[src/rtl/change_log_fifo.sv]
// Logs {timestamp, value} whenever the watched bus changes on an enabled cycle; entry visible 1 cycle after its edge.
// Reader drains via ready/valid; a push into a full FIFO with no pop is dropped and sets sticky overflow.
module change_log_fifo #(
    parameter int W     = 3,
    parameter int DEPTH = 4,
    parameter int TSW   = 8
) (
    input  logic                      clk,
    input  logic                      rst_n,
    input  logic                      en_i,
    input  logic [W-1:0]              watch_i,
    input  logic                      rd_ready_i,
    output logic                      rd_valid_o,
    output logic [TSW+W-1:0]          rd_data_o,
    output logic [$clog2(DEPTH):0]    count_o,
    output logic                      overflow_o
);
    localparam int AW = $clog2(DEPTH);
    localparam int CW = AW + 1;

    typedef struct packed {
        logic [TSW-1:0] ts;
        logic [W-1:0]   val;
    } entry_t;

    logic [TSW-1:0] ts_q, ts_d;
    logic [W-1:0]   prev_q, prev_d;
    logic           primed_q, primed_d;
    logic [AW-1:0]  wr_ptr_q, wr_ptr_d;
    logic [AW-1:0]  rd_ptr_q, rd_ptr_d;
    logic [CW-1:0]  count_q, count_d;
    logic           ovf_q, ovf_d;
    entry_t         mem_q [DEPTH];
    entry_t         mem_d [DEPTH];

    logic evt, full, pop, push;

    always_comb begin
        // Case inequality so X/Z transitions are logged in simulation.
        evt  = en_i && (!primed_q || (watch_i !== prev_q));
        full = (count_q == CW'(DEPTH));
        pop  = (count_q != '0) && rd_ready_i;
        // A pop on a full FIFO frees the slot the same edge.
        push = evt && (!full || pop);

        ts_d     = ts_q;
        prev_d   = prev_q;
        primed_d = primed_q;
        wr_ptr_d = wr_ptr_q;
        rd_ptr_d = rd_ptr_q;
        count_d  = count_q;
        ovf_d    = ovf_q;
        mem_d    = mem_q;

        if (en_i) begin
            ts_d     = ts_q + 1'b1;
            prev_d   = watch_i;
            primed_d = 1'b1;
        end
        if (push) begin
            mem_d[wr_ptr_q] = '{ts: ts_q, val: watch_i};
            wr_ptr_d        = wr_ptr_q + 1'b1;
        end
        if (evt && !push) begin
            ovf_d = 1'b1;
        end
        if (pop) begin
            rd_ptr_d = rd_ptr_q + 1'b1;
        end
        case ({push, pop})
            2'b10:   count_d = count_q + 1'b1;
            2'b01:   count_d = count_q - 1'b1;
            default: count_d = count_q;
        endcase
    end

    always_ff @(posedge clk or negedge rst_n) begin
        if (!rst_n) begin
            ts_q     <= '0;
            prev_q   <= '0;
            primed_q <= 1'b0;
            wr_ptr_q <= '0;
            rd_ptr_q <= '0;
            count_q  <= '0;
            ovf_q    <= 1'b0;
            for (int i = 0; i < DEPTH; i++) begin
                mem_q[i] <= '0;
            end
        end else begin
            ts_q     <= ts_d;
            prev_q   <= prev_d;
            primed_q <= primed_d;
            wr_ptr_q <= wr_ptr_d;
            rd_ptr_q <= rd_ptr_d;
            count_q  <= count_d;
            ovf_q    <= ovf_d;
            for (int i = 0; i < DEPTH; i++) begin
                mem_q[i] <= mem_d[i];
            end
        end
    end

    assign rd_valid_o = (count_q != '0);
    assign rd_data_o  = mem_q[rd_ptr_q];
    assign count_o    = count_q;
    assign overflow_o = ovf_q;

endmodule
[config.mk]
export PLATFORM = ihp-sg13g2
export DESIGN_NAME = change_log_fifo
export DESIGN_NICKNAME = d
export VERILOG_FILES = /design/src/rtl/change_log_fifo.sv
export SDC_FILE = /design/constraint.sdc
export NUM_CORES = 1
export LEC_CHECK = 0
export ABC_AREA = 0
export BUFFER_PORTS_ARGS = -buffer_cell sg13g2_buf_2
export CORE_UTILIZATION = 45
export DETAILED_ROUTE_END_ITERATION = 8
export HOLD_SLACK_MARGIN = 0.06
export PLACE_DENSITY_LB_ADDON = 0.3
export SYNTH_ARGS = -nofsm -noshare
export SYNTH_HDL_FRONTEND = slang
export SYNTH_SLANG_ARGS = --single-unit
[constraint.sdc]
create_clock -name clk -period 1.4 [get_ports clk]
set_input_delay 0.28 -clock clk [delete_from_list [all_inputs] [get_ports clk]]
set_output_delay 0.28 -clock clk [all_outputs]
set_load 0.03 [all_outputs]
-- Word level (Yosys, flattened, before mapping)
Cells that the tools add are included.
- register bits: 64
- input bits: 7
- word-level logic and storage cells: 48
- output and inout port bits: 16
- equal/unequal tests: 4
- add/subtract/negate cells: 5
- muxes and demuxes: 7
- $lt $le $gt $ge: 3
- bitwise operators: 2
- reductions and logical operators: 12
- operators with widths (cell ; number):
    $bwmux W44 ; 1
    $mux W11 ; 3
    $bmux W11 S2 ; 1
    $demux W11 S2 ; 1
    $add A8 B1 Y8 const B ; 1
    $ge A3 B3 Y1 const B ; 2
    $not A2 Y3 ; 2
    $pmux W3 S2 ; 1
    $logic_and A1 B1 Y1 ; 5
    $add A2 B1 Y2 const B ; 2
    $add A3 B1 Y3 const B ; 1
    $eq A3 B3 Y1 const B ; 1
    $logic_not A1 Y1 ; 3
    $lt A3 B1 Y1 const B ; 1
    $nex A3 B3 Y1 ; 1
    $reduce_bool A3 Y1 ; 1
    $sub A3 B1 Y3 const B ; 1
    $eq A2 B1 Y1 const B ; 1
    $eq A2 B2 Y1 const B ; 1
    $logic_or A1 B1 Y1 ; 2
    $reduce_bool A2 Y1 ; 1

-- Longest topological paths before layout
Gate-level depths: netlist (run 1).
- depth after elaboration: 6
- depth in mapped cells: 7
- depth with buffers taken out: 5

-- Worst setup path after synthesis (run 1)
OpenSTA, ideal clock, no wires.
- path kind: flip-flop to flip-flop
- start: register count_q[0] (netlist: count_o[0])
- end: register mem_q[3] in the netlist's numbering
- path slack: 0.206 ns
- clock period less this slack: 1.194 ns
- data required time: 1.278 ns
- path buffers: 3
- arrival: 1.071 ns
- setup time: 0.122 ns
- stages on the path, launching flop included: 8
- cells stage by stage: dfrbpq_1 -> buf_2 -> nor2_1 -> nand3_1 -> buf_4 -> and4_1 -> buf_4 -> mux2_1
- cells in the longest elaborated chain, start to end: 4
- elaborated cells on any way between the ends: 6
- classes of those cells: eq/ne (1); reduce/logical (5)
- RTL lines (what ; line ; RTL):
    start: declaration ; 31 ; logic [CW-1:0] count_q, count_d;
    start signal: assignment ; 95 ; count_q <= count_d;
    $eq A3 B3 Y1 or $reduce_bool A3 Y1 (tied branches) ; 41, 42 ;
    $logic_not A1 Y1 or $logic_and A1 B1 Y1 (tied branches) ; 44, 42 ;
    $logic_or A1 B1 Y1 * ; 44 ; push = evt && (!full || pop);
    $logic_and A1 B1 Y1 * ; 44 ;
    end signal: indexed assignment ; 98 ; mem_q[i] <= mem_d[i];
    end: declaration ; 33 ; entry_t mem_q [DEPTH];
Every way passes the cells marked *; elsewhere a longest branch is shown, timed or not.
A chain may end at the register's enable or synchronous reset.

-- Worst setup path in the final report (run 1)
- start: register rd_ptr_q[0]
- end: output rd_data_o[8]
- cells in the longest elaborated chain, start to end: 4
- RTL lines (what ; line ; RTL):
    start: declaration ; 30 ; logic [AW-1:0] rd_ptr_q, rd_ptr_d;
    start signal: assignment ; 94 ; rd_ptr_q <= rd_ptr_d;
    $not A2 Y3 (implied by the code) ; 104 ; assign rd_data_o = mem_q[rd_ptr_q];
    $bmux W11 S2 ; 104 ;
    $mux W11 (implied by the code) (2 in a row) ; 104 ;
    end: declaration ; 14 ; output logic [TSW+W-1:0] rd_data_o,
Every way passes these cells. The select of a mux whose other input is x is not followed.

==> impl_metrics.ini, run 1 <==
[outcome]
status = complete, but fails checks
violations = max-fanout violations

[detailed_routing]
vias_per_cell = 6.634
drt-total-wl_um = 8268
firstDrtPassIters = 4
vias = 1811
drtAntennaViolNets = 0
drc_errors = 0
drt_iter0_drc = 102
post_drt_wl_per_cell_um = 30.29

[finish]
final_nets = 282
antenna_cells = 0
final_util_pct = 53.26
layout-drive-gt1-share_pct = 22.34
area_delta_synth_final_pct = 14.28
final_cell_mix = dfrbpq_1, mux2_1, buf_2
fillCellCount = 594
final_common_cell = dfrbpq_1

[sta]
grt_setup_unrepaired = true
fin_setup_tns_ns = 0
maxSlewHeadroom_pct = 90.46
drv_slew = 0
finClkSkew_ns = 0.003809
max_slew.worst_pin.slew_ns = 0.2391
layout_min_cycle_time_ns = 1.332
hold_viol = 0
setup_viol = 0
fanout_violations = 1
post-route-period-util_pct = 95.11
max_freq_mhz = 751.0

[grt]
antenna_found_initial = 0
grt_max_degree = 17
grt_util_all_layers_pct = 5.711
grt-ovfl-total = 0
grt_pass1_wl_um = 13360
grt_pass1_vias = 2054

[power_and_ir_drop]
powerDensity_mw_per_mm2 = 1175
ir_drop_uv = 10630
leakagePower_nw = 382.4
p_total_mw = 7.214

[clock_network]
ctsRootBufferMaster = buf_4
clock_latency_ns = 0.32
h-tree-depth = 4
clkSlewWorstSetupHoldPaths_ns = 0.03
cts_tree = done
cts_setup_buffers = 0
clk_path_buf_depth = 2
clock-sinks = 64
cts_buffers = 17
cts_hold_buf = 0

[critical_path]
worst_setup_path_end_kind = output pin
slowest_delay_ns = 0.26
slowest_stage = mux4_1
worstSetupPathType = flip-flop to output pin
cp_max_fo = 8
cp-start-kind = flip-flop
worstPathRequired_ns = 1.12
path_cells = buf_4, mux4_1, buf_2
arrival_ns = 1.05

[synth]
synth_cell_types = 27
ys_seq_area_share_pct = 58.34
ys_warn_count = 1
syn_area_mm2 = 0.005374
synth_nets = 219
syn_inst = 212
ys_ff_latch = 64
avgSynthCellArea_um2 = 25.35

[placed_design]
port_buffers = 22
place_congestion = 0.4556
dp_hpwl_um = 6093

[floorplanning]
nWellTaps = 0
coreArea_mm2 = 0.01153
rows = 28
dieArea_mm2 = 0.02082
initial_utilization_pct = 46.60
die_w_um = 144.3
chipHeight_um = 144.3
io-pin-count = 23

[min_path]
hold_path_class = primary input to flip-flop

[job]
drv_cap = 0
## Yosys cell counts, drive strengths merged
| cell type | instances | area share [%] |
|---|---|---|
| buf | 12 | 2.7 |
| nor4 | 2 | 0.41 |
| or2 | 2 | 0.34 |
| mux2 | 49 | 17 |
| and2 | 2 | 0.34 |
| nand4 | 6 | 1.2 |
| nand3 | 8 | 1.4 |
| nand2 | 7 | 0.95 |
| xor2 | 4 | 1.1 |
| nor2 | 7 | 0.95 |
| nor2b | 1 | 0.17 |
| nand2b | 2 | 0.34 |
| mux4 | 11 | 7.8 |
| o21ai | 3 | 0.51 |
| and3 | 2 | 0.47 |
| and4 | 5 | 1.4 |
| dfrbpq | 64 | 58 |
| nand3b | 1 | 0.24 |
| inv | 6 | 0.61 |
| a21oi | 6 | 1.0 |
| xnor2 | 11 | 3.0 |
| nor3 | 1 | 0.17 |
## worst paths after layout
kind	from	end	slack [ns]	cells after the start
min in group asynchronous	rst_n	mem_q[19]	0.22	1
max	rd_ptr_q[0]	rd_data_o[8]	0.07	3
max reg2reg	prev_q[1]	count_o[0]	0.23	6
min	en_i	ts_q[0]	0.18	2
max in group asynchronous	rst_n	mem_q[21]	0.77	3
min reg2reg	overflow_o	overflow_o	0.30	2
## timing repair
| item | CTS | global route |
|---|---|---|
| gates cloned | 0 | 0 |
| endpoints found under the setup margin | 7 | 2 |
| gates resized for setup | 2 | 2 |
## stage by stage
| stage | cells | hold slack (ns) | worst slack, ns | area, um2 |
|---|---|---|---|---|
| floorplan | 212 | 0.2693 | 0.2064 | 5374 |
| CTS | 273 | 0.1664 | 0.02411 | 6136 |
| global placement | 256 | 0.2873 | 0.08009 | 5737 |
| detailed placement | 256 | 0.2899 | 0.05132 | 5737 |
| global route | 273 | 0.1711 | -0.002448 | 6142 |
| finish | 273 | 0.1777 | 0.06843 | 6142 |
## layout make-up
class | instances | area, um2 | share of cell area (%)
multi-input combinational | 130 | 2063 | 33.59
clock buffer | 17 | 391.9 | 6.381
sequential | 64 | 3137 | 51.08
timing repair buffer | 56 | 517.1 | 8.420
inverter | 6 | 32.66 | 0.5318
## logic make-up (layout without fill, tap and decap cells)
| family | Yosys count | in the layout | synth area share [%] |
|---|---|---|---|
| flip-flops | 64 | 64 | 58.34 |
| multiplexers | 60 | 60 | 24.44 |
| AND/OR/NAND/NOR | 46 | 46 | 8.305 |
| buffers and inverters | 18 | 79 | 3.342 |
| XOR/XNOR | 15 | 15 | 4.051 |
| AO/OA/AOI/OAI | 9 | 9 | 1.519 |
## critical path: cells and delay by family (launching register included)
kind,cells,cell delay [ns]
buffers and inverters,2,0.29
DFF,1,0.19
muxes,1,0.26
## power breakdown
part | switching, mW | internal, mW
clock | 0.478 | 0.858
combinational | 0.899 | 1.15
sequential | 0.356 | 3.47
total | 1.73 | 5.48
## layer usage
metal	GRT usage, %	part of all wire [%]	routed length, um	vias up
Metal3	9.274	45	3740	27
Metal1	-	-	-	954
Metal4	0	1.1	89	0
Metal5	0	0	0	-
Metal2	14.15	54	4438	830
## registers in the layout, indices dropped and copies added (netlist names)
register	cells
count_o	3
rd_ptr_q	2
overflow_o	1
mem_q	44
wr_ptr_q	2
prev_q	3
primed_q	1
ts_q	8
Power figures use the tool's default switching activity.
==> inputs of run 2 (changes only) <==
--- a/config.mk
+++ b/config.mk
@@ -6,7 +6,7 @@
 export NUM_CORES = 1
 export LEC_CHECK = 0
 export ABC_AREA = 0
-export BUFFER_PORTS_ARGS = -buffer_cell sg13g2_buf_2
+export BUFFER_PORTS_ARGS = -buffer_cell sg13g2_buf_4
 export CORE_UTILIZATION = 45
 export DETAILED_ROUTE_END_ITERATION = 8
 export HOLD_SLACK_MARGIN = 0.06
==> run 2 against run 1 <==
The flow still finishes with violations (max-fanout violations). Die area unchanged. Count of clock-buffer cells in the layout unchanged. Sequential cell count unchanged. First-iteration DRC count up 29%. Global-route usage up 0.076 points. Sequential share of layout area down 0.93 points. Setup slack worse by 0.022 ns. Critical path type unchanged. Critical endpoint is now rd_data_o[5]. Largest cell class unchanged. Largest power group unchanged.
==> impl_metrics.ini, run 2 (synthesis gave the netlist of run 1 again) <==
[outcome]
status = complete, but fails checks
violations = max-fanout violations

[clock_network]
h-tree-depth = 4
cts_buffers = 17
cts_setup_buffers = 0
ctsRootBufferMaster = buf_4
cts_tree = done
clk_path_buf_depth = 2
clkSlewWorstSetupHoldPaths_ns = 0.03
clock-sinks = 64
clock_latency_ns = 0.33

[power_and_ir_drop]
powerDensity_mw_per_mm2 = 1177
leakagePower_nw = 377.3
ir_drop_uv = 9304

[sta]
fanout_violations = 1
drv_slew = 0
finClkSkew_ns = 0.003564
maxSlewHeadroom_pct = 90.90
whs_ns = 0.1379
max_slew.worst_pin.slew_ns = 0.2283
grt_setup_unrepaired = true
setup_viol = 0
hold_viol = 0
fin_ws_ns = 0.04685
max_freq_mhz = 739.0
layout_min_cycle_time_ns = 1.353
post-route-period-util_pct = 96.65

[floorplanning]
chipHeight_um = 144.3
die_w_um = 144.3
coreArea_mm2 = 0.01153
dieArea_mm2 = 0.02082
rows = 28
nWellTaps = 0
initial_utilization_pct = 46.60
io-pin-count = 23

[detailed_routing]
drc_errors = 0
post_drt_wl_per_cell_um = 29.95
wl_metal2_um = 4566
route.metal4.wl_um = 60
drtAntennaViolNets = 0
drt_iter0_drc = 132
vias = 1785
wl_metal3_um = 3547
drt-total-wl_um = 8175
firstDrtPassIters = 4
vias_per_cell = 6.538

[grt]
antenna_found_initial = 0
grt-ovfl-total = 0
grt_max_degree = 17
grt_util_all_layers_pct = 5.787
grt_pass1_wl_um = 13410
grt_pass1_vias = 1968

[critical_path]
worst_setup_path_end_kind = output pin
arrival_ns = 1.07
slowest_delay_ns = 0.29
path_cells = buf_2, mux4_1, buf_4
slowest_stage = mux4_1
worstPathRequired_ns = 1.12
r2r_cells = 5
cp_max_fo = 7
worstSetupPathType = flip-flop to output pin
cp-start-kind = flip-flop

[finish]
regMostFlops = mem_q
final_cell_mix = dfrbpq_1, mux2_1, buf_4
largest_reg_flops = 44
largest_registers = mem_q (44), ts_q (8)
layout-drive-gt1-share_pct = 21.61
final_nets = 282
final_common_cell = dfrbpq_1
area_delta_synth_final_pct = 16.34
antenna_cells = 0

[job]
drv_cap = 0

[placed_design]
port_buffers = 22
dp_hpwl_um = 5926
pre_cts_ws_ns = 0.04593
place_congestion = 0.4583

[min_path]
hold_path_class = primary input to async pin
-- run 2: cell types whose count changed in the layout (fill, tap and decap cells not counted) --
cell,previous run,this run
buf_1,18,19
buf_2,32,10
buf_4,6,27
dfrbpq_1,63,64
dfrbpq_2,1,0
-- run 2: what timing repair did --
item,in CTS,in global routing
gates resized for setup,1,3
setup endpoints to repair,1,8
hold buffers,0,0
-- run 2: area by class of cell --
type,count,area (um2)
Multi-Input combinational cell,130,2063
Fill cell,593,5280
Timing Repair Buffer,56,629.6
Sequential cell,64,3135
Clock buffer,17,391.9
Inverter,6,32.66
-- run 2: path summary, 6_finish.rpt --
path / from / end / slack (ns)
max in group asynchronous: rst_n / mem_q[2] / 0.78
min reg2reg: overflow_o / overflow_o / 0.29
min in group clk: en_i / overflow_o / 0.16
max: rd_ptr_q[0] / rd_data_o[5] / 0.05
min: rst_n / mem_q[41] / 0.14
max reg2reg: prev_q[1] / count_o[0] / 0.21
-- run 2: through the flow --
| step | cell area (um2) | power (mW) | TNS [ns] | util (%) | std cells |
|---|---|---|---|---|---|
| 2_1_floorplan | 5374 | 5.302 | 0 | - | 212 |
| 3_3_place_gp | 5848 | 6.038 | 0 | 50.71 | 256 |
| 3_5_place_dp | 5848 | 6.057 | 0 | 50.71 | 256 |
| 4_1_cts | 6242 | 7.412 | 0 | 54.12 | 273 |
| 5_1_grt | 6252 | 7.706 | -0.08958 | 54.22 | 273 |
| 6_report | 6252 | 7.359 | 0 | 54.22 | 273 |
-- run 2: where the power goes --
part	switching, mW	internal [mW]
Sequential	0.337	3.47
Combinational	0.923	1.29
Clock	0.477	0.858
Total	1.74	5.62
-- run 2: metal layers --
layer | part of all wire, % | vias up | GRT usage, %
Metal3 | 43 | 17 | 8.878
Metal4 | 0.73 | 0 | 0
Metal2 | 56 | 812 | 15.03
Metal1 | - | 956 | -
Metal5 | 0 | - | 0
-- run 2: critical path: cells and delay by family, from the launching register on --
family   cells  cell delay, ns
flops        1            0.18
mux          1            0.29
buf+inv      2            0.28
==> inputs of run 3 (changes only) <==
--- a/config.mk
+++ b/config.mk
@@ -7,6 +7,7 @@
 export LEC_CHECK = 0
 export ABC_AREA = 0
 export BUFFER_PORTS_ARGS = -buffer_cell sg13g2_buf_4
+export CORE_ASPECT_RATIO = 1.1
 export CORE_UTILIZATION = 45
 export DETAILED_ROUTE_END_ITERATION = 8
 export HOLD_SLACK_MARGIN = 0.06
==> run 3 against run 2 <==
Worst hold slack gained 0.024 ns. Setup slack improved by 0.055 ns. The run still ends with max-fanout violations unresolved. First-iteration DRC count decreased by 42%. Sequential share of layout area decreased by 0.40 points. Maximum frequency rose by 4.2%. Global-route usage up 0.11 points. Critical endpoint is now rd_data_o[8].
==> impl_metrics.ini, run 3 (synthesis gave the netlist of run 1 again) <==
[clock_network]
cts_buffers = 17
cts_tree = done
h-tree-depth = 4
clk_path_buf_depth = 2
ctsRootBufferMaster = buf_4
clock_latency_ns = 0.33
clkSlewWorstSetupHoldPaths_ns = 0.03
clock-sinks = 64

[power_and_ir_drop]
swShare_pct = 23.39
p_clk_share_pct = 17.9
ir_drop_uv = 7463
seq_power_share_pct = 51.7
combPwrFrac_pct = 30.3
intPower_mw = 5.662
p_switching_mw = 1.729
leakagePower_nw = 361.1
powerDensity_mw_per_mm2 = 1171

[detailed_routing]
drtAntennaViolNets = 0
vias_per_cell = 6.464
vias = 1784
firstDrtPassIters = 4
drc_errors = 0
drt-total-wl_um = 8117
post_drt_wl_per_cell_um = 29.41
drt_iter0_drc = 77

[finish]
layout-drive-gt1-share_pct = 22.10
antenna_cells = 0
regMostFlops = mem_q
final_util_pct = 55.52
largest_registers = mem_q (44), ts_q (8)
area_delta_synth_final_pct = 17.42
final_area_mm2 = 0.006310
largest_reg_flops = 44
final_nets = 285
final_cell_mix = dfrbpq_1, mux2_1, buf_4
final_common_cell = dfrbpq_1

[placed_design]
place_congestion = 0.4700
dp_hpwl_um = 5946
pre_cts_ws_ns = 0.04035
port_buffers = 22
place_area_mm2 = 0.005893

[floorplanning]
initial_utilization_pct = 47.29
chipHeight_um = 149.6
coreArea_mm2 = 0.01137
dieArea_mm2 = 0.02083
io-pin-count = 23
nWellTaps = 0
rows = 29
die_w_um = 139.2

[sta]
fin_setup_tns_ns = 0
finClkSkew_ns = 0.004949
whs_ns = 0.1618
max_freq_mhz = 770.3
maxSlewHeadroom_pct = 90.22
drv_slew = 0
max_slew.worst_pin.slew_ns = 0.2453
fin_ws_ns = 0.1018
grt_setup_unrepaired = false
fanout_violations = 1
setup_viol = 0
layout_min_cycle_time_ns = 1.298
hold_viol = 0
post-route-period-util_pct = 92.73

[grt]
grt_max_degree = 17
antenna_found_initial = 0
grt_pass1_wl_um = 13200
grt_util_all_layers_pct = 5.894
grt_pass1_vias = 2061
grt-ovfl-total = 0

[outcome]
status = complete, but fails checks
violations = max-fanout violations

[critical_path]
worstSetupPathType = flip-flop to output pin
cp-start-kind = flip-flop
worstPathRequired_ns = 1.12
worst_setup_path_end_kind = output pin
arrival_ns = 1.02
cp_max_fo = 4

[min_path]
hold_path_class = primary input to async pin

[job]
drv_cap = 0
## run 3: cell type report
class / count / area (um2)
fillers: 600 / 5055
repair buffers: 59 / 684.0
multi-input cells: 130 / 2063
flip-flops and latches: 64 / 3139
clock buffers: 17 / 391.9
inverters: 6 / 32.66
## run 3: power groups by stage
stage / clock (mW) / combinational, mW / sequential [mW]
after floorplan: 0 / 1.55 / 3.76
after global placement: 0 / 2.22 / 3.86
after detailed placement: 0 / 2.23 / 3.87
after CTS: 1.36 / 2.25 / 3.85
after global routing: 1.43 / 2.42 / 3.90
final: 1.33 / 2.24 / 3.82
## run 3: worst paths after layout
| path | from | endpoint | slack [ns] | cells after the start |
|---|---|---|---|---|
| max | rd_ptr_q[0] | rd_data_o[8] | 0.10 | 3 |
| min reg2reg | wr_ptr_q[1] | wr_ptr_q[1] | 0.30 | 1 |
| max in group asynchronous | rst_n | primed_q | 0.84 | 3 |
| min in group clk | watch_i[1] | mem_q[23] | 0.17 | 2 |
| min | rst_n | wr_ptr_q[1] | 0.16 | 1 |
| max reg2reg | prev_q[2] | mem_q[35] | 0.20 | 5 |
## run 3: repair_timing
action / in CTS / in global routing
resized for setup: 2 / 3
hold buffers: 0 / 0
setup buffers: 0 / 2
setup endpoints to repair: 9 / 5
cloned: 0 / 0
## run 3: per-layer routing
layer	global-route usage (%)	vias up	routed length, um
Metal1	-	962	-
Metal2	14.89	818	4464
Metal3	9.406	4	3638
Metal4	0	0	14
Metal5	0	-	0
## run 3: through the flow
step	power [mW]	cells
2_1_floorplan	5.302	212
3_3_place_gp	6.076	257
3_5_place_dp	6.106	257
4_1_cts	7.457	274
5_1_grt	7.748	276
6_report	7.391	276
## run 3: worst max-delay path: stages, from the launching register on
cell,delay [ns]
dfrbpq_2,0.21
buf_1,0.14
mux4_1,0.25
buf_4,0.10
